===== src/rtl/vga_timing_gen_if.sv =====
// Raster timing bundle between the VGA timing source and its consumers.
// pix_en only exists when VGA_TIMING_CLKEN_EN is defined.
interface vga_timing_gen_if;
`ifdef VGA_TIMING_CLKEN_EN
  logic        pix_en;
`endif
  logic [9:0]  hpos;
  logic [9:0]  vpos;
  logic        hsync;
  logic        vsync;
  logic        display_on;
  logic        line_start;
  logic        frame_start;
  logic [15:0] frame_cnt;

  // Timing source side
  modport master (
    output hpos, vpos, hsync, vsync, display_on, line_start, frame_start, frame_cnt
`ifdef VGA_TIMING_CLKEN_EN
    , input pix_en
`endif
  );

  // Render / game-logic side
  modport slave (
    input hpos, vpos, hsync, vsync, display_on, line_start, frame_start, frame_cnt
`ifdef VGA_TIMING_CLKEN_EN
    , output pix_en
`endif
  );
endinterface


===== src/rtl/vga_timing_gen.sv =====
// Raster timing source for a 640x480@60 display path: free-running H/V counters,
// syncs, display enable, line/frame strobes and a frame counter, all registered.
// Optional macro VGA_TIMING_CLKEN_EN adds a pixel clock enable (pix_en); when it is
// undefined the counters advance on every clk edge.
module vga_timing_gen #(
  parameter int unsigned H_DISPLAY = 640,
  parameter int unsigned H_FRONT   = 16,
  parameter int unsigned H_SYNC    = 96,
  parameter int unsigned H_BACK    = 48,
  parameter int unsigned V_DISPLAY = 480,
  parameter int unsigned V_FRONT   = 10,
  parameter int unsigned V_SYNC    = 2,
  parameter int unsigned V_BACK    = 33,
  parameter bit          SYNC_POL  = 1'b0
) (
  input logic              clk,
  input logic              reset_n,
  vga_timing_gen_if.master timing_io
);

  localparam int unsigned H_TOTAL = H_DISPLAY + H_FRONT + H_SYNC + H_BACK;
  localparam int unsigned V_TOTAL = V_DISPLAY + V_FRONT + V_SYNC + V_BACK;

  localparam logic [9:0] HLast      = 10'(H_TOTAL - 1);
  localparam logic [9:0] VLast      = 10'(V_TOTAL - 1);
  localparam logic [9:0] HDisp      = 10'(H_DISPLAY);
  localparam logic [9:0] VDisp      = 10'(V_DISPLAY);
  localparam logic [9:0] HSyncStart = 10'(H_DISPLAY + H_FRONT);
  localparam logic [9:0] HSyncEnd   = 10'(H_DISPLAY + H_FRONT + H_SYNC);
  localparam logic [9:0] VSyncStart = 10'(V_DISPLAY + V_FRONT);
  localparam logic [9:0] VSyncEnd   = 10'(V_DISPLAY + V_FRONT + V_SYNC);

  logic [9:0]  hpos_q, hpos_d;
  logic [9:0]  vpos_q, vpos_d;
  logic [15:0] frame_cnt_q, frame_cnt_d;
  logic        hsync_q, hsync_d;
  logic        vsync_q, vsync_d;
  logic        display_on_q, display_on_d;
  logic        line_start_q, line_start_d;
  logic        frame_start_q, frame_start_d;
  logic        adv;

`ifdef VGA_TIMING_CLKEN_EN
  assign adv = timing_io.pix_en;
`else
  assign adv = 1'b1;
`endif

  // Next counter position; syncs/enables/strobes decoded from it so they align with hpos/vpos
  always_comb begin
    hpos_d        = hpos_q;
    vpos_d        = vpos_q;
    frame_cnt_d   = frame_cnt_q;
    hsync_d       = hsync_q;
    vsync_d       = vsync_q;
    display_on_d  = display_on_q;
    // Strobes drop on non-advancing edges so they last a single clk
    line_start_d  = 1'b0;
    frame_start_d = 1'b0;
    if (adv) begin
      if (hpos_q >= HLast) begin
        hpos_d = '0;
        if (vpos_q >= VLast) begin
          vpos_d      = '0;
          frame_cnt_d = frame_cnt_q + 16'd1;
        end else begin
          vpos_d = vpos_q + 10'd1;
        end
      end else begin
        hpos_d = hpos_q + 10'd1;
        // Recover from an impossible out-of-range line without waiting for a wrap
        if (vpos_q > VLast) vpos_d = '0;
      end
      hsync_d       = ~(((hpos_d >= HSyncStart) && (hpos_d < HSyncEnd)) ^ SYNC_POL);
      vsync_d       = ~(((vpos_d >= VSyncStart) && (vpos_d < VSyncEnd)) ^ SYNC_POL);
      display_on_d  = (hpos_d < HDisp) && (vpos_d < VDisp);
      line_start_d  = (hpos_d == '0);
      frame_start_d = (hpos_d == '0) && (vpos_d == '0);
    end
  end

  // State and output registers; reset parks on the last pixel so the first advance hits (0,0)
  always_ff @(posedge clk or negedge reset_n) begin
    if (!reset_n) begin
      hpos_q        <= HLast;
      vpos_q        <= VLast;
      frame_cnt_q   <= 16'hFFFF;
      hsync_q       <= ~SYNC_POL;
      vsync_q       <= ~SYNC_POL;
      display_on_q  <= 1'b0;
      line_start_q  <= 1'b0;
      frame_start_q <= 1'b0;
    end else begin
      hpos_q        <= hpos_d;
      vpos_q        <= vpos_d;
      frame_cnt_q   <= frame_cnt_d;
      hsync_q       <= hsync_d;
      vsync_q       <= vsync_d;
      display_on_q  <= display_on_d;
      line_start_q  <= line_start_d;
      frame_start_q <= frame_start_d;
    end
  end

  assign timing_io.hpos        = hpos_q;
  assign timing_io.vpos        = vpos_q;
  assign timing_io.frame_cnt   = frame_cnt_q;
  assign timing_io.hsync       = hsync_q;
  assign timing_io.vsync       = vsync_q;
  assign timing_io.display_on  = display_on_q;
  assign timing_io.line_start  = line_start_q;
  assign timing_io.frame_start = frame_start_q;

endmodule


===== src/flat_wrapper.sv =====
// flat-port wrapper written by rule: the top's interface ports become plain ports
module vga_timing_gen_flat 
#(
  parameter int unsigned H_DISPLAY = 640,
  parameter int unsigned H_FRONT   = 16,
  parameter int unsigned H_SYNC    = 96,
  parameter int unsigned H_BACK    = 48,
  parameter int unsigned V_DISPLAY = 480,
  parameter int unsigned V_FRONT   = 10,
  parameter int unsigned V_SYNC    = 2,
  parameter int unsigned V_BACK    = 33,
  parameter bit          SYNC_POL  = 1'b0
)
  (clk, reset_n, timing_io_hpos, timing_io_vpos, timing_io_hsync, timing_io_vsync, timing_io_display_on, timing_io_line_start, timing_io_frame_start, timing_io_frame_cnt);
  vga_timing_gen_if timing_io_i ();
  input logic clk;
  input logic reset_n;
  output wire logic [$bits(timing_io_i.hpos)-1:0] timing_io_hpos;
  output wire logic [$bits(timing_io_i.vpos)-1:0] timing_io_vpos;
  output wire logic [$bits(timing_io_i.hsync)-1:0] timing_io_hsync;
  output wire logic [$bits(timing_io_i.vsync)-1:0] timing_io_vsync;
  output wire logic [$bits(timing_io_i.display_on)-1:0] timing_io_display_on;
  output wire logic [$bits(timing_io_i.line_start)-1:0] timing_io_line_start;
  output wire logic [$bits(timing_io_i.frame_start)-1:0] timing_io_frame_start;
  output wire logic [$bits(timing_io_i.frame_cnt)-1:0] timing_io_frame_cnt;
  assign timing_io_hpos = timing_io_i.hpos;
  assign timing_io_vpos = timing_io_i.vpos;
  assign timing_io_hsync = timing_io_i.hsync;
  assign timing_io_vsync = timing_io_i.vsync;
  assign timing_io_display_on = timing_io_i.display_on;
  assign timing_io_line_start = timing_io_i.line_start;
  assign timing_io_frame_start = timing_io_i.frame_start;
  assign timing_io_frame_cnt = timing_io_i.frame_cnt;
  vga_timing_gen #(.H_DISPLAY(H_DISPLAY), .H_FRONT(H_FRONT), .H_SYNC(H_SYNC), .H_BACK(H_BACK), .V_DISPLAY(V_DISPLAY), .V_FRONT(V_FRONT), .V_SYNC(V_SYNC), .V_BACK(V_BACK), .SYNC_POL(SYNC_POL)) u_core (.clk(clk), .reset_n(reset_n), .timing_io(timing_io_i));
endmodule

===== config.mk =====
export PLATFORM = asap7
export DESIGN_NAME = vga_timing_gen_flat
export DESIGN_NICKNAME = d
export VERILOG_FILES = /design/src/rtl/vga_timing_gen_if.sv /design/src/rtl/vga_timing_gen.sv /design/src/flat_wrapper.sv
export SDC_FILE = /design/constraint.sdc
export NUM_CORES = 1
export LEC_CHECK = 0
export BUFFER_PORTS_ARGS = -buffer_cell BUFx3_ASAP7_75t_R
export CORE_UTILIZATION = 56
export CORNER = BC
export DETAILED_ROUTE_END_ITERATION = 7
export GPL_TIMING_DRIVEN = 0
export PLACE_DENSITY = 0.77
export SYNTH_ARGS = -nofsm -noshare
export SYNTH_HDL_FRONTEND = slang
export SYNTH_SLANG_ARGS = --single-unit

===== constraint.sdc =====
# times in ps, capacitances in fF
create_clock -name clk -period 280 [get_ports clk]
set_input_delay 56 -clock clk [delete_from_list [all_inputs] [get_ports clk]]
set_output_delay 56 -clock clk [all_outputs]
set_load 5 [all_outputs]

===== asap7_excerpts/config.mk =====
# Excerpt of asap7/config.mk
# A value set with ?= is a default, which the design's own settings replace.
export DONT_USE_CELLS          = *x1p*_ASAP7* *xp*_ASAP7*
export DONT_USE_CELLS          += SDF* ICG*
export MIN_ROUTING_LAYER       ?= M2
export MIN_CLK_ROUTING_LAYER   ?= M4
export MAX_ROUTING_LAYER       ?= M7

===== asap7_excerpts/tech.lef =====
# Excerpt of asap7/lef/asap7_tech_1x_201209.lef
LAYER M1
  TYPE ROUTING ;
  DIRECTION VERTICAL ;
  PITCH 0.036 ;
  WIDTH 0.018 ;
END M1
LAYER M2
  TYPE ROUTING ;
  DIRECTION HORIZONTAL ;
  WIDTH 0.018 ;
  PITCH 0.045 0.036 ;
END M2
LAYER M3
  TYPE ROUTING ;
  DIRECTION VERTICAL ;
  PITCH 0.036 ;
  WIDTH 0.018 ;
END M3
LAYER M4
  TYPE ROUTING ;
  DIRECTION HORIZONTAL ;
  PITCH 0.048 ;
  WIDTH 0.024 ;
END M4
LAYER M5
  TYPE ROUTING ;
  DIRECTION VERTICAL ;
  PITCH 0.048 ;
  WIDTH 0.024 ;
END M5
LAYER M6
  TYPE ROUTING ;
  DIRECTION HORIZONTAL ;
  PITCH 0.064 ;
  WIDTH 0.032 ;
END M6
LAYER M7
  TYPE ROUTING ;
  DIRECTION VERTICAL ;
  PITCH 0.064 ;
  WIDTH 0.032 ;
  TYPE ROUTING ;
  DIRECTION VERTICAL ;
END M7
# Excerpt of asap7/lef/asap7sc7p5t_28_R_1x_220121a.lef
SITE asap7sc7p5t
  CLASS CORE ;
  SIZE 0.054 BY 0.270 ;
END asap7sc7p5t

===== asap7_excerpts/setRC.tcl =====
# Excerpt of asap7/setRC.tcl
# Resistance in kohm and capacitance in fF, per um of wire. Final timing uses extracted values instead.
set_layer_rc -layer M2 -resistance 4.62311E-02 -capacitance 1.84542E-01
set_layer_rc -layer M3 -resistance 3.63251E-02 -capacitance 1.53955E-01
set_layer_rc -layer M4 -resistance 2.03083E-02 -capacitance 1.89434E-01
set_layer_rc -layer M5 -resistance 1.93005E-02 -capacitance 1.71593E-01
set_layer_rc -layer M6 -resistance 1.18619E-02 -capacitance 1.76146E-01
set_layer_rc -layer M7 -resistance 1.25311E-02 -capacitance 1.47030E-01
set_wire_rc -signal -resistance 3.23151E-02 -capacitance 1.73323E-01
set_wire_rc -clock -resistance 5.13971E-02 -capacitance 1.44549E-01

===== asap7_excerpts/cells.lib =====
/* An excerpt, not the whole library; the values are those that the flow read. It holds, for a
   selection of cell families, the type with the most total area after synthesis of run 1. It also
   covers part of the worst setup path after layout of run 1. Delay tables are given for some arcs
   of that path, cut to the rows and columns near its slews and loads. Further tables are examples,
   with their first few index points only. All files have the units and conditions of the first.
   Other cells, attributes and tables are omitted. */
/* asap7/lib/NLDM/asap7sc7p5t_AO_RVT_FF_nldm_211120.lib.gz */
library (asap7sc7p5t_AO_RVT_FF_nldm_211120) {
  delay_model : table_lookup;
  capacitive_load_unit (1,ff);
  leakage_power_unit : "1pW";
  time_unit : "1ps";
  voltage_unit : "1V";
  nom_temperature : 0;
  nom_voltage : 0.77;
  operating_conditions (PVT_0P77V_0C) {
    process : 1;
    temperature : 0;
    voltage : 0.77;
  }
  lu_table_template (delay_template_7x7_x1) {
    variable_1 : input_net_transition;
    variable_2 : total_output_net_capacitance;
  }
  cell (AO21x2_ASAP7_75t_R) {
    area : 0.10206;
    pin (Y) {
      direction : output;
      function : "(A1 * A2) + (B)";
      max_capacitance : 92.16;
      timing () {
        related_pin : "A1";
        timing_sense : positive_unate;
        timing_type : combinational;
        cell_fall (delay_template_7x7_x1) {
          index_1 ("10, 20, 40");
          index_2 ("5.76, 11.52");
          values ( \
            "25.482, 32.7247", \
            "28.6071, 35.6786", \
            "33.9619, 41.2392" \
          );
        }
      }
    }
    pin (A1) {
      direction : input;
      capacitance : 0.619635;
    }
    pin (A2) {
      direction : input;
      capacitance : 0.635558;
    }
    pin (B) {
      direction : input;
      capacitance : 0.635811;
    }
  }
}
/* asap7/lib/NLDM/asap7sc7p5t_INVBUF_RVT_FF_nldm_220122.lib.gz */
library (asap7sc7p5t_INVBUF_RVT_FF_nldm_211120) {
  cell (INVx1_ASAP7_75t_R) {
    area : 0.04374;
    leakage_power () {
      value : 32.6162;
    }
    pin (Y) {
      direction : output;
      function : "!A";
      max_capacitance : 46.08;
    }
    pin (A) {
      direction : input;
      capacitance : 0.683716;
    }
  }
}
/* asap7/lib/NLDM/asap7sc7p5t_OA_RVT_FF_nldm_211120.lib.gz */
library (asap7sc7p5t_OA_RVT_FF_nldm_211120) {
  cell (OAI21x1_ASAP7_75t_R) {
    area : 0.11664;
    leakage_power () {
      value : 91.5746;
    }
    pin (Y) {
      direction : output;
      function : "(!A1 * !A2) + (!B)";
      max_capacitance : 46.08;
    }
    pin (A1) {
      direction : input;
      capacitance : 1.23921;
    }
    pin (A2) {
      direction : input;
      capacitance : 1.07892;
    }
    pin (B) {
      direction : input;
      capacitance : 1.37889;
    }
  }
}
/* asap7/lib/NLDM/asap7sc7p5t_SIMPLE_RVT_FF_nldm_211120.lib.gz */
library (asap7sc7p5t_SIMPLE_RVT_FF_nldm_250407) {
  lu_table_template (delay_template_7x7) {
    variable_1 : input_net_transition;
    variable_2 : total_output_net_capacitance;
  }
  cell (OR3x1_ASAP7_75t_R) {
    area : 0.08748;
    cell_leakage_power : 72.8067;
    leakage_power () {
      value : 72.8067;
    }
    pin (Y) {
      direction : output;
      function : "(A) + (B) + (C)";
      max_capacitance : 46.08;
    }
    pin (A) {
      direction : input;
      capacitance : 0.653695;
    }
    pin (B) {
      direction : input;
      capacitance : 0.613187;
    }
    pin (C) {
      direction : input;
      capacitance : 0.646268;
    }
  }
  cell (OR3x2_ASAP7_75t_R) {
    area : 0.10206;
    pin (Y) {
      direction : output;
      function : "(A) + (B) + (C)";
      max_capacitance : 92.16;
      timing () {
        related_pin : "A";
        timing_sense : positive_unate;
        timing_type : combinational;
        cell_fall (delay_template_7x7) {
          index_1 ("10, 20, 40");
          index_2 ("5.76, 11.52, 23.04");
          values ( \
            "31.597, 39.5291, 53.6926", \
            "34.4338, 42.3575, 56.557", \
            "39.9826, 47.9098, 62.1098" \
          );
        }
      }
    }
    pin (A) {
      direction : input;
      capacitance : 0.654571;
    }
    pin (B) {
      direction : input;
      capacitance : 0.613134;
    }
    pin (C) {
      direction : input;
      capacitance : 0.643408;
    }
  }
  cell (XNOR2x1_ASAP7_75t_R) {
    area : 0.17496;
    pin (Y) {
      direction : output;
      function : "(A * B) + (!A * !B)";
      max_capacitance : 46.08;
      timing () {
        related_pin : "B";
        timing_sense : non_unate;
        timing_type : combinational;
        cell_rise (delay_template_7x7) {
          index_1 ("10, 20, 40");
          index_2 ("0.72, 1.44");
          values ( \
            "8.69749, 10.626", \
            "10.4827, 12.7339", \
            "13.1471, 15.8437" \
          );
        }
      }
    }
    pin (A) {
      direction : input;
      capacitance : 1.68122;
    }
    pin (B) {
      direction : input;
      capacitance : 1.69924;
    }
  }
  cell (XNOR2x2_ASAP7_75t_R) {
    area : 0.16038;
    cell_leakage_power : 154.365;
    leakage_power () {
      value : 154.365;
    }
    pin (Y) {
      direction : output;
      function : "(A * B) + (!A * !B)";
      max_capacitance : 92.16;
    }
    pin (A) {
      direction : input;
      capacitance : 1.08224;
    }
    pin (B) {
      direction : input;
      capacitance : 1.01434;
    }
  }
}
/* asap7/lib/NLDM/asap7sc7p5t_SEQ_RVT_FF_nldm_220123.lib */
library (asap7sc7p5t_SEQ_RVT_FF_nldm_220123) {
  lu_table_template (delay_template_7x7) {
    variable_1 : input_net_transition;
    variable_2 : total_output_net_capacitance;
  }
  power_lut_template (passive_power_template_7x1) {
    variable_1 : input_transition_time;
  }
  cell (DFFASRHQNx1_ASAP7_75t_R) {
    area : 0.37908;
    leakage_power () {
      value : 190.671;
    }
    pin (QN) {
      direction : output;
      function : "IQN";
      max_capacitance : 46.08;
      timing () {
        related_pin : "CLK";
        timing_sense : non_unate;
        timing_type : rising_edge;
        cell_fall (delay_template_7x7) {
          index_1 ("20, 40");
          index_2 ("2.88, 5.76");
          values ( \
            "51.0991, 60.73", \
            "55.2367, 64.8754" \
          );
        }
      }
    }
    pin (CLK) {
      direction : input;
      capacitance : 0.503152;
      internal_power () {
        when : "(!D * !RESETN * !SETN * !QN)";
        rise_power (passive_power_template_7x1) {
          index_1 ("5, 10, 20");
          values ( \
            "0.3345, 0.32966, 0.324972" \
          );
        }
      }
    }
    pin (D) {
      direction : input;
      capacitance : 0.623429;
    }
    pin (RESETN) {
      direction : input;
      capacitance : 0.802909;
    }
    pin (SETN) {
      direction : input;
      capacitance : 1.16446;
    }
    ff (IQN,IQNN) {
      clear : "!SETN";
      clocked_on : "CLK";
      next_state : "!D";
      preset : "!RESETN";
    }
  }
}

# [Word level (Yosys, flattened, before mapping)]
# Index checks and enable logic that the tools add are counted.
# W data, S select, Z words.
[op_classes] n_lt_le_gt_ge=9 addsub=3 n_bitwise=2 reduce_logical=7 muxes=4
[ops] op="$mux W10" n=4
[ops] op="$ge A10 B10 Y1 const B" n=3
[ops] op="$add A10 B1 Y10 const B" n=2
[ops] op="$logic_not A10 Y1" n=2
[ops] op="$lt A10 B10 Y1 const B" n=2
[ops] op="$lt A10 B9 Y1 const B" n=2
[ops] op="$add A16 B1 Y16 const B" n=1
[ops] op="$ge A10 B9 Y1 const B" n=1
[ops] op="$gt A10 B10 Y1 const B" n=1
[ops] op="$logic_and A1 B1 Y1" n=4
[ops] op="$not A1 Y1" n=2
[ops] op="$reduce_and A2 Y1" n=1
[totals] elab_cells=33 inputBits=2 ff_bits=41

# [Longest topological paths before layout]
# Gate-level depths: netlist of run 1.
[depth] word_depth=6 depth_mapped=8 depth_no_buf=6

# [Worst setup path before layout of run 1]
# Ideal clock, no wire load.
[synth_timing] path_type="reg2reg" start="register u_core.hpos_q[1] (netlist: u_core.timing_io.hpos[1])" end="register u_core.frame_cnt_q[15] (netlist: u_core.timing_io.frame_cnt[15])" period_less_slack_ps=253.8 setup_ps=15.6 required_ps=264.4 setup_slack_ps=26.2 stages_incl_launch_ff=8 arrival_ps=238.3 cell_sequence="DFFASRHQNx1 OR5x1 BUFx3 AO21x2 OR3x2 OR4x2 OR4x1 XNOR2x1"
[synth_between] elab_chain_cells=2
[synth_lines] element="start, declared" line_no="vga_timing_gen.sv:33" rtl="logic [9:0] hpos_q, hpos_d;"
[synth_lines] element="start signal, assigned" line_no="vga_timing_gen.sv:85" rtl="hpos_q <= HLast;"
[synth_lines] element="start signal, assigned" line_no="vga_timing_gen.sv:94" rtl="hpos_q <= hpos_d;"
[synth_lines] element="$ge A10 B10 Y1" line_no="vga_timing_gen.sv:61" rtl="if (hpos_q >= HLast) begin"
[synth_lines] element="$reduce_and A2 Y1 (no line)"
[synth_lines] element="end signal, assigned" line_no="vga_timing_gen.sv:96" rtl="frame_cnt_q <= frame_cnt_d;"
[synth_lines] element="end, declared" line_no="vga_timing_gen.sv:35" rtl="logic [15:0] frame_cnt_q, frame_cnt_d;"
# No other way between the ends.
# A chain may end at the register's enable or synchronous reset.

# [Worst setup path in the final report of run 1]
# Same ends and word-level chain as after synthesis.

# [The excerpt's cells in the synthesized netlist of run 1]
[synth_cell_usage] lib_cell="DFFASRHQNx1" n=41 area_um2=15.542
[synth_cell_usage] lib_cell="INVx1" n=49 area_um2=2.143
[synth_cell_usage] lib_cell="XNOR2x2" n=9 area_um2=1.443
[synth_cell_usage] lib_cell="OR3x1" n=13 area_um2=1.137
[synth_cell_usage] lib_cell="OAI21x1" n=9 area_um2=1.050
[synth_cell_usage] lib_cell="XNOR2x1" n=3 area_um2=0.525
[synth_cell_usage] lib_cell="AO21x2" n=1 area_um2=0.102
[synth_cell_usage] lib_cell="OR3x2" n=1 area_um2=0.102
[synth_cell_usage] lib_cell="types not in the excerpt (23)" n=88 area_um2=8.733
[synth_cell_usage] lib_cell="all cells" n=214 area_um2=30.778

# [Worst setup path after layout of run 1, arc by arc]
# Loads are pin plus wire capacitance. Wire resistance can move a delay away from a plain table lookup.
[layout_launch] path_type="reg2reg" launch_clock_arrival_ps=39.1
[layout_path_arcs] lib_cell="DFFASRHQNx1" arc="CLK->QN" edges="rise->fall" wire_delay_in_ps=0.0 in_slew_ps=26.7 output_load_fF=3.25 cell_delay_ps=53.7
[layout_path_arcs] lib_cell="OR5x1" arc="E->Y" edges="fall->fall" wire_delay_in_ps=0.1 in_slew_ps=29.2 output_load_fF=0.70 cell_delay_ps=34.8
[layout_path_arcs] lib_cell="BUFx3" arc="A->Y" edges="fall->fall" wire_delay_in_ps=0.0 in_slew_ps=11.3 output_load_fF=5.80 cell_delay_ps=18.1
[layout_path_arcs] lib_cell="AO21x2" arc="A1->Y" edges="fall->fall" wire_delay_in_ps=0.8 in_slew_ps=13.7 output_load_fF=6.19 cell_delay_ps=26.6
[layout_path_arcs] lib_cell="OR3x2" arc="A->Y" edges="fall->fall" wire_delay_in_ps=1.3 in_slew_ps=21.1 output_load_fF=6.60 cell_delay_ps=35.4
[layout_path_arcs] lib_cell="OR4x2" arc="C->Y" edges="fall->fall" wire_delay_in_ps=1.2 in_slew_ps=24.6 output_load_fF=6.15 cell_delay_ps=43.1
[layout_path_arcs] lib_cell="OR4x1" arc="C->Y" edges="fall->fall" wire_delay_in_ps=0.5 in_slew_ps=25.7 output_load_fF=1.91 cell_delay_ps=32.9
[layout_path_arcs] lib_cell="XNOR2x1" arc="B->Y" edges="fall->rise" wire_delay_in_ps=0.1 in_slew_ps=16.8 output_load_fF=0.84 cell_delay_ps=10.3
[layout_path_end] arrival_ps=298.1 required_ps=307.2 setup_slack_ps=9.1

==> flow_metrics.env, run 1 <==
export IMPL_path_delay_family="simple AND/OR/NAND/NOR gates"
export IMPL_rr_startpoint="u_core.timing_io.hpos[1]"
export IMPL_cp_cell_sequence="OR5x1 > BUFx3 > AO21x2 > OR3x2 > OR4x2 > OR4x1 > XNOR2x1"
export IMPL_cp_buffers_inverters=1
export IMPL_synth_cell_types=31
export IMPL_cts_tree="built"
export IMPL_grtUsagem2_pct=16.3
export IMPL_avgSynthCellArea_um2=0.144
export IMPL_root_buffer="BUFx2"
export IMPL_worstPathArrival_ps=298
export IMPL_ctsHoldBuffers=0
export IMPL_crit_fanout=8
export IMPL_postRouteAntennaNets=0
export IMPL_instances_no_fill=358
export IMPL_hold_viol=0
export IMPL_skew_ps=4.77
export IMPL_hpwl_um=395
export IMPL_fillerInstances=300
export IMPL_drt_iter0_drc=17
export IMPL_fmax_ghz=3.69
export IMPL_dp_cells=350
export IMPL_final_cell_area_um2=38.7
export IMPL_finalMaxSlewViolations=0
export IMPL_reg2reg_to="u_core.timing_io.frame_cnt[15]"
export IMPL_cts_buffer_depth=2
export IMPL_ys_seq_area_share_pct=50.5
export IMPL_fp_dieArea_um2=88.6
export IMPL_post_dp_cell_area_um2=37.8
export IMPL_synth_adder_area_share_pct=0
export IMPL_syn_to_final_growth_pct=25.7
export IMPL_synth_compound_area_share_pct=13.2
export IMPL_drive_gt1_share_pct=31.3
export IMPL_ys_flop_type="DFFASRHQNx1"
export IMPL_io_buffers=42
export IMPL_numCtsBuffers=5
export IMPL_final_cell_mix="INVx1, BUFx3, DFFASRHQNx1, TIEHIx1, OR3x1"
export IMPL_whs_ps=26.9
export IMPL_finalCritPeriodShare_pct=96.8
export IMPL_num_io_pins=43
export IMPL_tightest_slew_ps=114
export IMPL_max_vdd_ir_drop_mv=3.06
export IMPL_coreArea_um2=53.5
export IMPL_preCtsSetupSlack_ps=14.2
export IMPL_grt_usage_pct=7.52
export IMPL_postSynthCellCount=214
export IMPL_wirelength_um=514
export IMPL_yosysWarnings=1
export IMPL_reg2reg_depth=7
export IMPL_regArea_um2=15.5
export IMPL_synth_simple_area_share_pct=20.8
export IMPL_layout_setup_ws_ps=9.06
export IMPL_multi_input_area_um2=12.6
export IMPL_clk_latency_ps=41
export IMPL_synthArstFlopShare_pct=100
export IMPL_final_core_utilization_pct=72.3
export IMPL_grt_pass1_vias=1987
export IMPL_viasPerCell=5.82
export IMPL_wire_per_inst_um=1.44
export IMPL_htreeDepth=2
export IMPL_die_height_um=9.41
export IMPL_cap_violations=0
export IMPL_synth_seq_cells=41
export IMPL_grt_pass1_wl_um=863
export IMPL_num_antenna_cells=0
export IMPL_drc=0
export IMPL_grt_setup_unrepaired="false"
export IMPL_critPathKind="flip-flop to flip-flop"
export IMPL_fin_crit_ps=271
export IMPL_fin_tns_setup_ps=0
export IMPL_required_ps=307
export IMPL_p_leak_nw=21.1
export IMPL_postCtsSetupBuffers=0
export IMPL_hold_path_class="primary input to asynchronous set/reset pin"
export IMPL_power_mw=0.289
export IMPL_grt_overflow=0
export IMPL_use_m3_pct=15.0
export IMPL_start_util_pct=57.5
export IMPL_slowest_delay_ps=54
export IMPL_rows=27
export IMPL_synthXorXnorAreaFrac_pct=6.92
export IMPL_reg2reg_slack_ps=9
export IMPL_grtUsagem4_pct=2.93
export IMPL_startpoint_type="flip-flop"
export IMPL_synth_comb_area_leader="simple AND/OR/NAND/NOR gates"
export IMPL_max_slew_margin_pct=64.3
export IMPL_status="finished clean"
export IMPL_cts_sinks=41
export IMPL_vias=2083
export IMPL_endpoint_kind="flip-flop"
export IMPL_place_gp_congestion=0.542
export IMPL_dr_pass1_iters=3
export IMPL_layout_commonest_cell="INVx1"
export IMPL_power_density_mw_per_mm2=7480
export IMPL_die_w_um=9.41
export IMPL_grt_max_degree=42
export IMPL_crit_path_top_delay_cell="DFFASRHQNx1"
export IMPL_netlist_area_um2=30.8
export IMPL_post_cts_resized=0
export IMPL_layout_nets=305
export IMPL_setup_viol_count_final=0
export IMPL_top_usage_layer="M2"
export IMPL_clk_pin_slew_ps=31
-- worst register-to-register path: cells and delay by family, from the launching register on --
kind	cells	stage delay [ps]
xor+xnor	1	10
flops	1	54
simple gates	4	149
buf+inv	1	18
compound gates	1	27
-- cell usage after synthesis, types with 4 or more instances --
| master | instances | area (um2) |
|---|---|---|
| BUFx2 | 5 | 0.365 |
| AND2x2 | 10 | 0.875 |
| AND3x1 | 7 | 0.612 |
| AOI21x1 | 6 | 0.700 |
| DFFASRHQNx1 | 41 | 15.5 |
| XNOR2x2 | 9 | 1.44 |
| OR4x1 | 11 | 1.12 |
| NOR2x1 | 5 | 0.437 |
| OR3x1 | 13 | 1.14 |
| OR5x1 | 4 | 0.467 |
| AO21x1 | 6 | 0.525 |
| NAND2x1 | 6 | 0.525 |
| OR2x2 | 8 | 0.700 |
| OAI21x1 | 9 | 1.05 |
| INVx1 | 49 | 2.14 |
-- kinds of logic after synthesis --
kind of cell | Yosys count
buffers and inverters | 55
flip-flops | 41
XOR/XNOR | 13
AO/OA/AOI/OAI | 35
AND/OR/NAND/NOR | 69
other | 1
-- power breakdown --
group	total (mW)	switching, mW	internal [mW]
combinational	0.00977	0.00936	0.000390
sequential	0.128	0	0.128
clock	0.151	0.0762	0.0750
-- flip-flops by register name (all words and copies together) (netlist names) --
name,cells
u_core.timing_io.frame_cnt,16
u_core.timing_io.hpos,10
u_core.timing_io.vpos,10
u_core.timing_io.display_on,1
u_core.timing_io.frame_start,1
u_core.timing_io.hsync,1
u_core.timing_io.line_start,1
u_core.timing_io.vsync,1
-- routing by layer --
metal / up-vias / routed length [um]
M7: - / 0
M6: 0 / 0
M5: 0 / 19
M4: 29 / 48
M3: 116 / 254
M2: 1109 / 192
M1: 829 / -
-- final cells by class --
type,count,share of cell area (%)
inverter,49,5.54
multi-input combinational,117,32.6
sequential,41,40.2
clock inverter,1,0.226
buffer,6,1.17
tie,41,4.63
tap,54,4.07
clock buffer,7,2.15
timing repair buffer,42,9.50
-- worst max path at each step --
stage                                         from                              to  slack (ps)  depth (start not counted)
after floorplan           u_core.timing_io.hpos[1]  u_core.timing_io.frame_cnt[15]          26                          7
after detailed placement  u_core.timing_io.hpos[3]  u_core.timing_io.frame_cnt[15]          14                          7
after global routing      u_core.timing_io.hpos[0]  u_core.timing_io.frame_cnt[15]           3                          7
after global placement    u_core.timing_io.hpos[1]  u_core.timing_io.frame_cnt[15]          15                          7
final                     u_core.timing_io.hpos[1]  u_core.timing_io.frame_cnt[15]           9                          7
after CTS                 u_core.timing_io.hpos[1]  u_core.timing_io.frame_cnt[15]          10                          7
Note: power is estimated with default switching activity, not from simulation.
==> run 2, diff against run 1 <==
--- a/config.mk
+++ b/config.mk
@@ -6,11 +6,12 @@
 export NUM_CORES = 1
 export LEC_CHECK = 0
 export BUFFER_PORTS_ARGS = -buffer_cell BUFx3_ASAP7_75t_R
-export CORE_UTILIZATION = 56
+export CORE_UTILIZATION = 51
 export CORNER = BC
 export DETAILED_ROUTE_END_ITERATION = 7
+export GPL_ROUTABILITY_DRIVEN = 1
 export GPL_TIMING_DRIVEN = 0
-export PLACE_DENSITY = 0.77
+export PLACE_DENSITY = 0.87
 export SYNTH_ARGS = -nofsm -noshare
 export SYNTH_HDL_FRONTEND = slang
 export SYNTH_SLANG_ARGS = --single-unit
==> constraint.sdc (replaced) <==
# times in ps, capacitances in fF
create_clock -name clk -period 230 [get_ports clk]
set_input_delay 46 -clock clk [delete_from_list [all_inputs] [get_ports clk]]
set_output_delay 46 -clock clk [all_outputs]
set_load 5 [all_outputs]
==> run 2 against run 1 <==
  * The flow now finishes with violations (negative setup slack)
  * Sequential share of layout area decreased by 1.7 points
  * Clock power down 5%
  * Clock-buffer cell count unchanged
  * Sequential power grew 22%
  * Flip-flop and latch count unchanged
  * First-iteration DRC count is 110% higher
  * Non-clock buffer count rose by 21
  * Hold slack got worse by 3.2 ps
  * Register-to-register slack worse by 16 ps
  * Via count up 9.7%
  * Critical path depth fell by 1
  * Cell count up 6.4%
==> flow_metrics.env, run 2 (synthesized netlist as in run 1, its figures left out) <==
export IMPL_status="finished, violations left"
export IMPL_failed_checks="negative setup slack"
export IMPL_coreArea_um2=58.4
export IMPL_drt_iter0_drc=36
export IMPL_io_buffers=42
export IMPL_hpwl_um=401
export IMPL_finalCritPeriodShare_pct=103
export IMPL_grt_overflow=0
export IMPL_num_antenna_cells=0
export IMPL_power_mw=0.311
export IMPL_fillerInstances=313
export IMPL_finalMaxSlewViolations=0
export IMPL_required_ps=266
export IMPL_drive_gt1_share_pct=35.7
export IMPL_fin_crit_ps=236
export IMPL_critPathLaunch="u_core.timing_io.hpos[4]"
export IMPL_clk_pin_slew_ps=27
export IMPL_grt_pass1_vias=2098
export IMPL_vias=2285
export IMPL_die_height_um=9.77
export IMPL_cp_endpoint="u_core.timing_io.display_on"
export IMPL_wire_per_inst_um=1.51
export IMPL_place_gp_congestion=0.541
export IMPL_htreeDepth=2
export IMPL_grt_setup_unrepaired="true"
export IMPL_postRouteAntennaNets=0
export IMPL_layout_commonest_cell="BUFx3"
export IMPL_num_io_pins=43
export IMPL_fp_dieArea_um2=95.4
export IMPL_drc=0
export IMPL_grt_max_degree=42
export IMPL_hold_viol=0
export IMPL_max_slew_margin_pct=64.2
export IMPL_dr_pass1_iters=4
export IMPL_cp_depth=6
export IMPL_max_vdd_ir_drop_mv=2.57
export IMPL_worstPathArrival_ps=272
export IMPL_start_util_pct=52.7
export IMPL_cap_violations=0
export IMPL_startpoint_type="flip-flop"
export IMPL_slowest_delay_ps=49
export IMPL_dp_cells=352
export IMPL_cts_sinks=41
export IMPL_largest_reg_flops=16
export IMPL_final_cell_mix="BUFx3, INVx1, DFFASRHQNx1, TIEHIx1, OR3x1"
export IMPL_power_density_mw_per_mm2=7690
export IMPL_root_buffer="BUFx2"
export IMPL_p_leak_nw=24.1
export IMPL_rows=28
export IMPL_cts_buffer_depth=2
export IMPL_layout_nets=326
export IMPL_path_delay_family="simple AND/OR/NAND/NOR gates"
export IMPL_cp_buffers_inverters=0
export IMPL_critPathKind="flip-flop to flip-flop"
export IMPL_reg2reg_depth=6
export IMPL_cp_cell_sequence="OR5x1 > AO21x2 > OR5x1 > OA211x2 > OR4x1 > OA211x2"
export IMPL_crit_path_top_delay_cell="DFFASRHQNx1"
export IMPL_fmax_ghz=4.23
export IMPL_crit_fanout=8
export IMPL_reg2reg_slack_ps=-6
export IMPL_layout_setup_ws_ps=-6.45
export IMPL_setup_viol_count_final=9
export IMPL_syn_to_final_growth_pct=31.4
export IMPL_rr_startpoint="u_core.timing_io.hpos[4]"
export IMPL_skew_ps=3.63
export IMPL_grt_pass1_wl_um=948
export IMPL_reg2reg_to="u_core.timing_io.display_on"
export IMPL_numCtsBuffers=5
export IMPL_tightest_slew_ps=114
export IMPL_die_w_um=9.77
export IMPL_endpoint_kind="flip-flop"
export IMPL_instances_no_fill=381
export IMPL_clk_latency_ps=39
export IMPL_wirelength_um=575
export IMPL_grt_usage_pct=7.51
export IMPL_cts_tree="built"
export IMPL_hold_path_class="primary input to asynchronous set/reset pin"
export IMPL_viasPerCell=6.00
run 2: through the flow:
| stage | setup WS [ps] | area (um2) | utilization (%) | setup TNS [ps] | hold slack (ps) |
|---|---|---|---|---|---|
| detailed placement | -33.3 | 37.8 | 64.8 | -247 | 43.3 |
| CTS | -11.2 | 39.8 | 68.1 | -78.8 | 22.5 |
| global route | -9.02 | 40.4 | 69.3 | -55.2 | 22.3 |
| finish | -6.45 | 40.4 | 69.3 | -29.4 | 23.6 |
| global placement | -31.6 | 37.8 | 64.8 | -236 | 42.0 |
| floorplan | -22.1 | 32.5 | - | -124 | 20.2 |
run 2: cell type report:
class / count / area, um2 / share of cell area (%)
Sequential cell: 41 / 15.5 / 38.4
Inverter: 49 / 2.14 / 5.30
Tie cell: 41 / 1.79 / 4.43
Multi-Input combinational cell: 117 / 12.6 / 31.1
Clock buffer: 7 / 0.612 / 1.51
Buffer: 5 / 0.452 / 1.12
Tap cell: 56 / 1.63 / 4.04
Clock inverter: 1 / 0.0729 / 0.180
Timing Repair Buffer: 64 / 5.60 / 13.8
run 2: layer usage:
metal  track usage, %  wire (um)  vias to the layer above
M5               2.58         20                        0
M3               15.7        303                      150
M6                  0          0                        0
M2               16.5        205                     1235
M4               1.84         46                       28
M1                  -          -                      872
M7                  0          0                        -
run 2: worst min-delay path by stage:
stage                                         startpoint  cells after the start                             end
after floorplan                                  reset_n                      0   u_core.timing_io.frame_cnt[0]
after global placement    u_core.timing_io.frame_cnt[15]                      2  u_core.timing_io.frame_cnt[15]
after detailed placement  u_core.timing_io.frame_cnt[15]                      2  u_core.timing_io.frame_cnt[15]
after CTS                                        reset_n                      1        u_core.timing_io.vpos[7]
after global routing                             reset_n                      1        u_core.timing_io.vpos[7]
final                                            reset_n                      1        u_core.timing_io.vpos[7]
run 2: timing repair:
| action | CTS | global route |
|---|---|---|
| resized for setup | 1 | 4 |
| setup buffers | 14 | 8 |
| pin swaps | 6 | 8 |
| hold buffers | 0 | 0 |
| endpoints found under the setup margin | 15 | 13 |
run 2: power by group:
group | switching, mW | internal [mW] | leakage [nW]
clock | 0.0859 | 0.0570 | 0.462
sequential | 0 | 0.156 | 4.27
combinational | 0.0116 | 0.000474 | 19.4
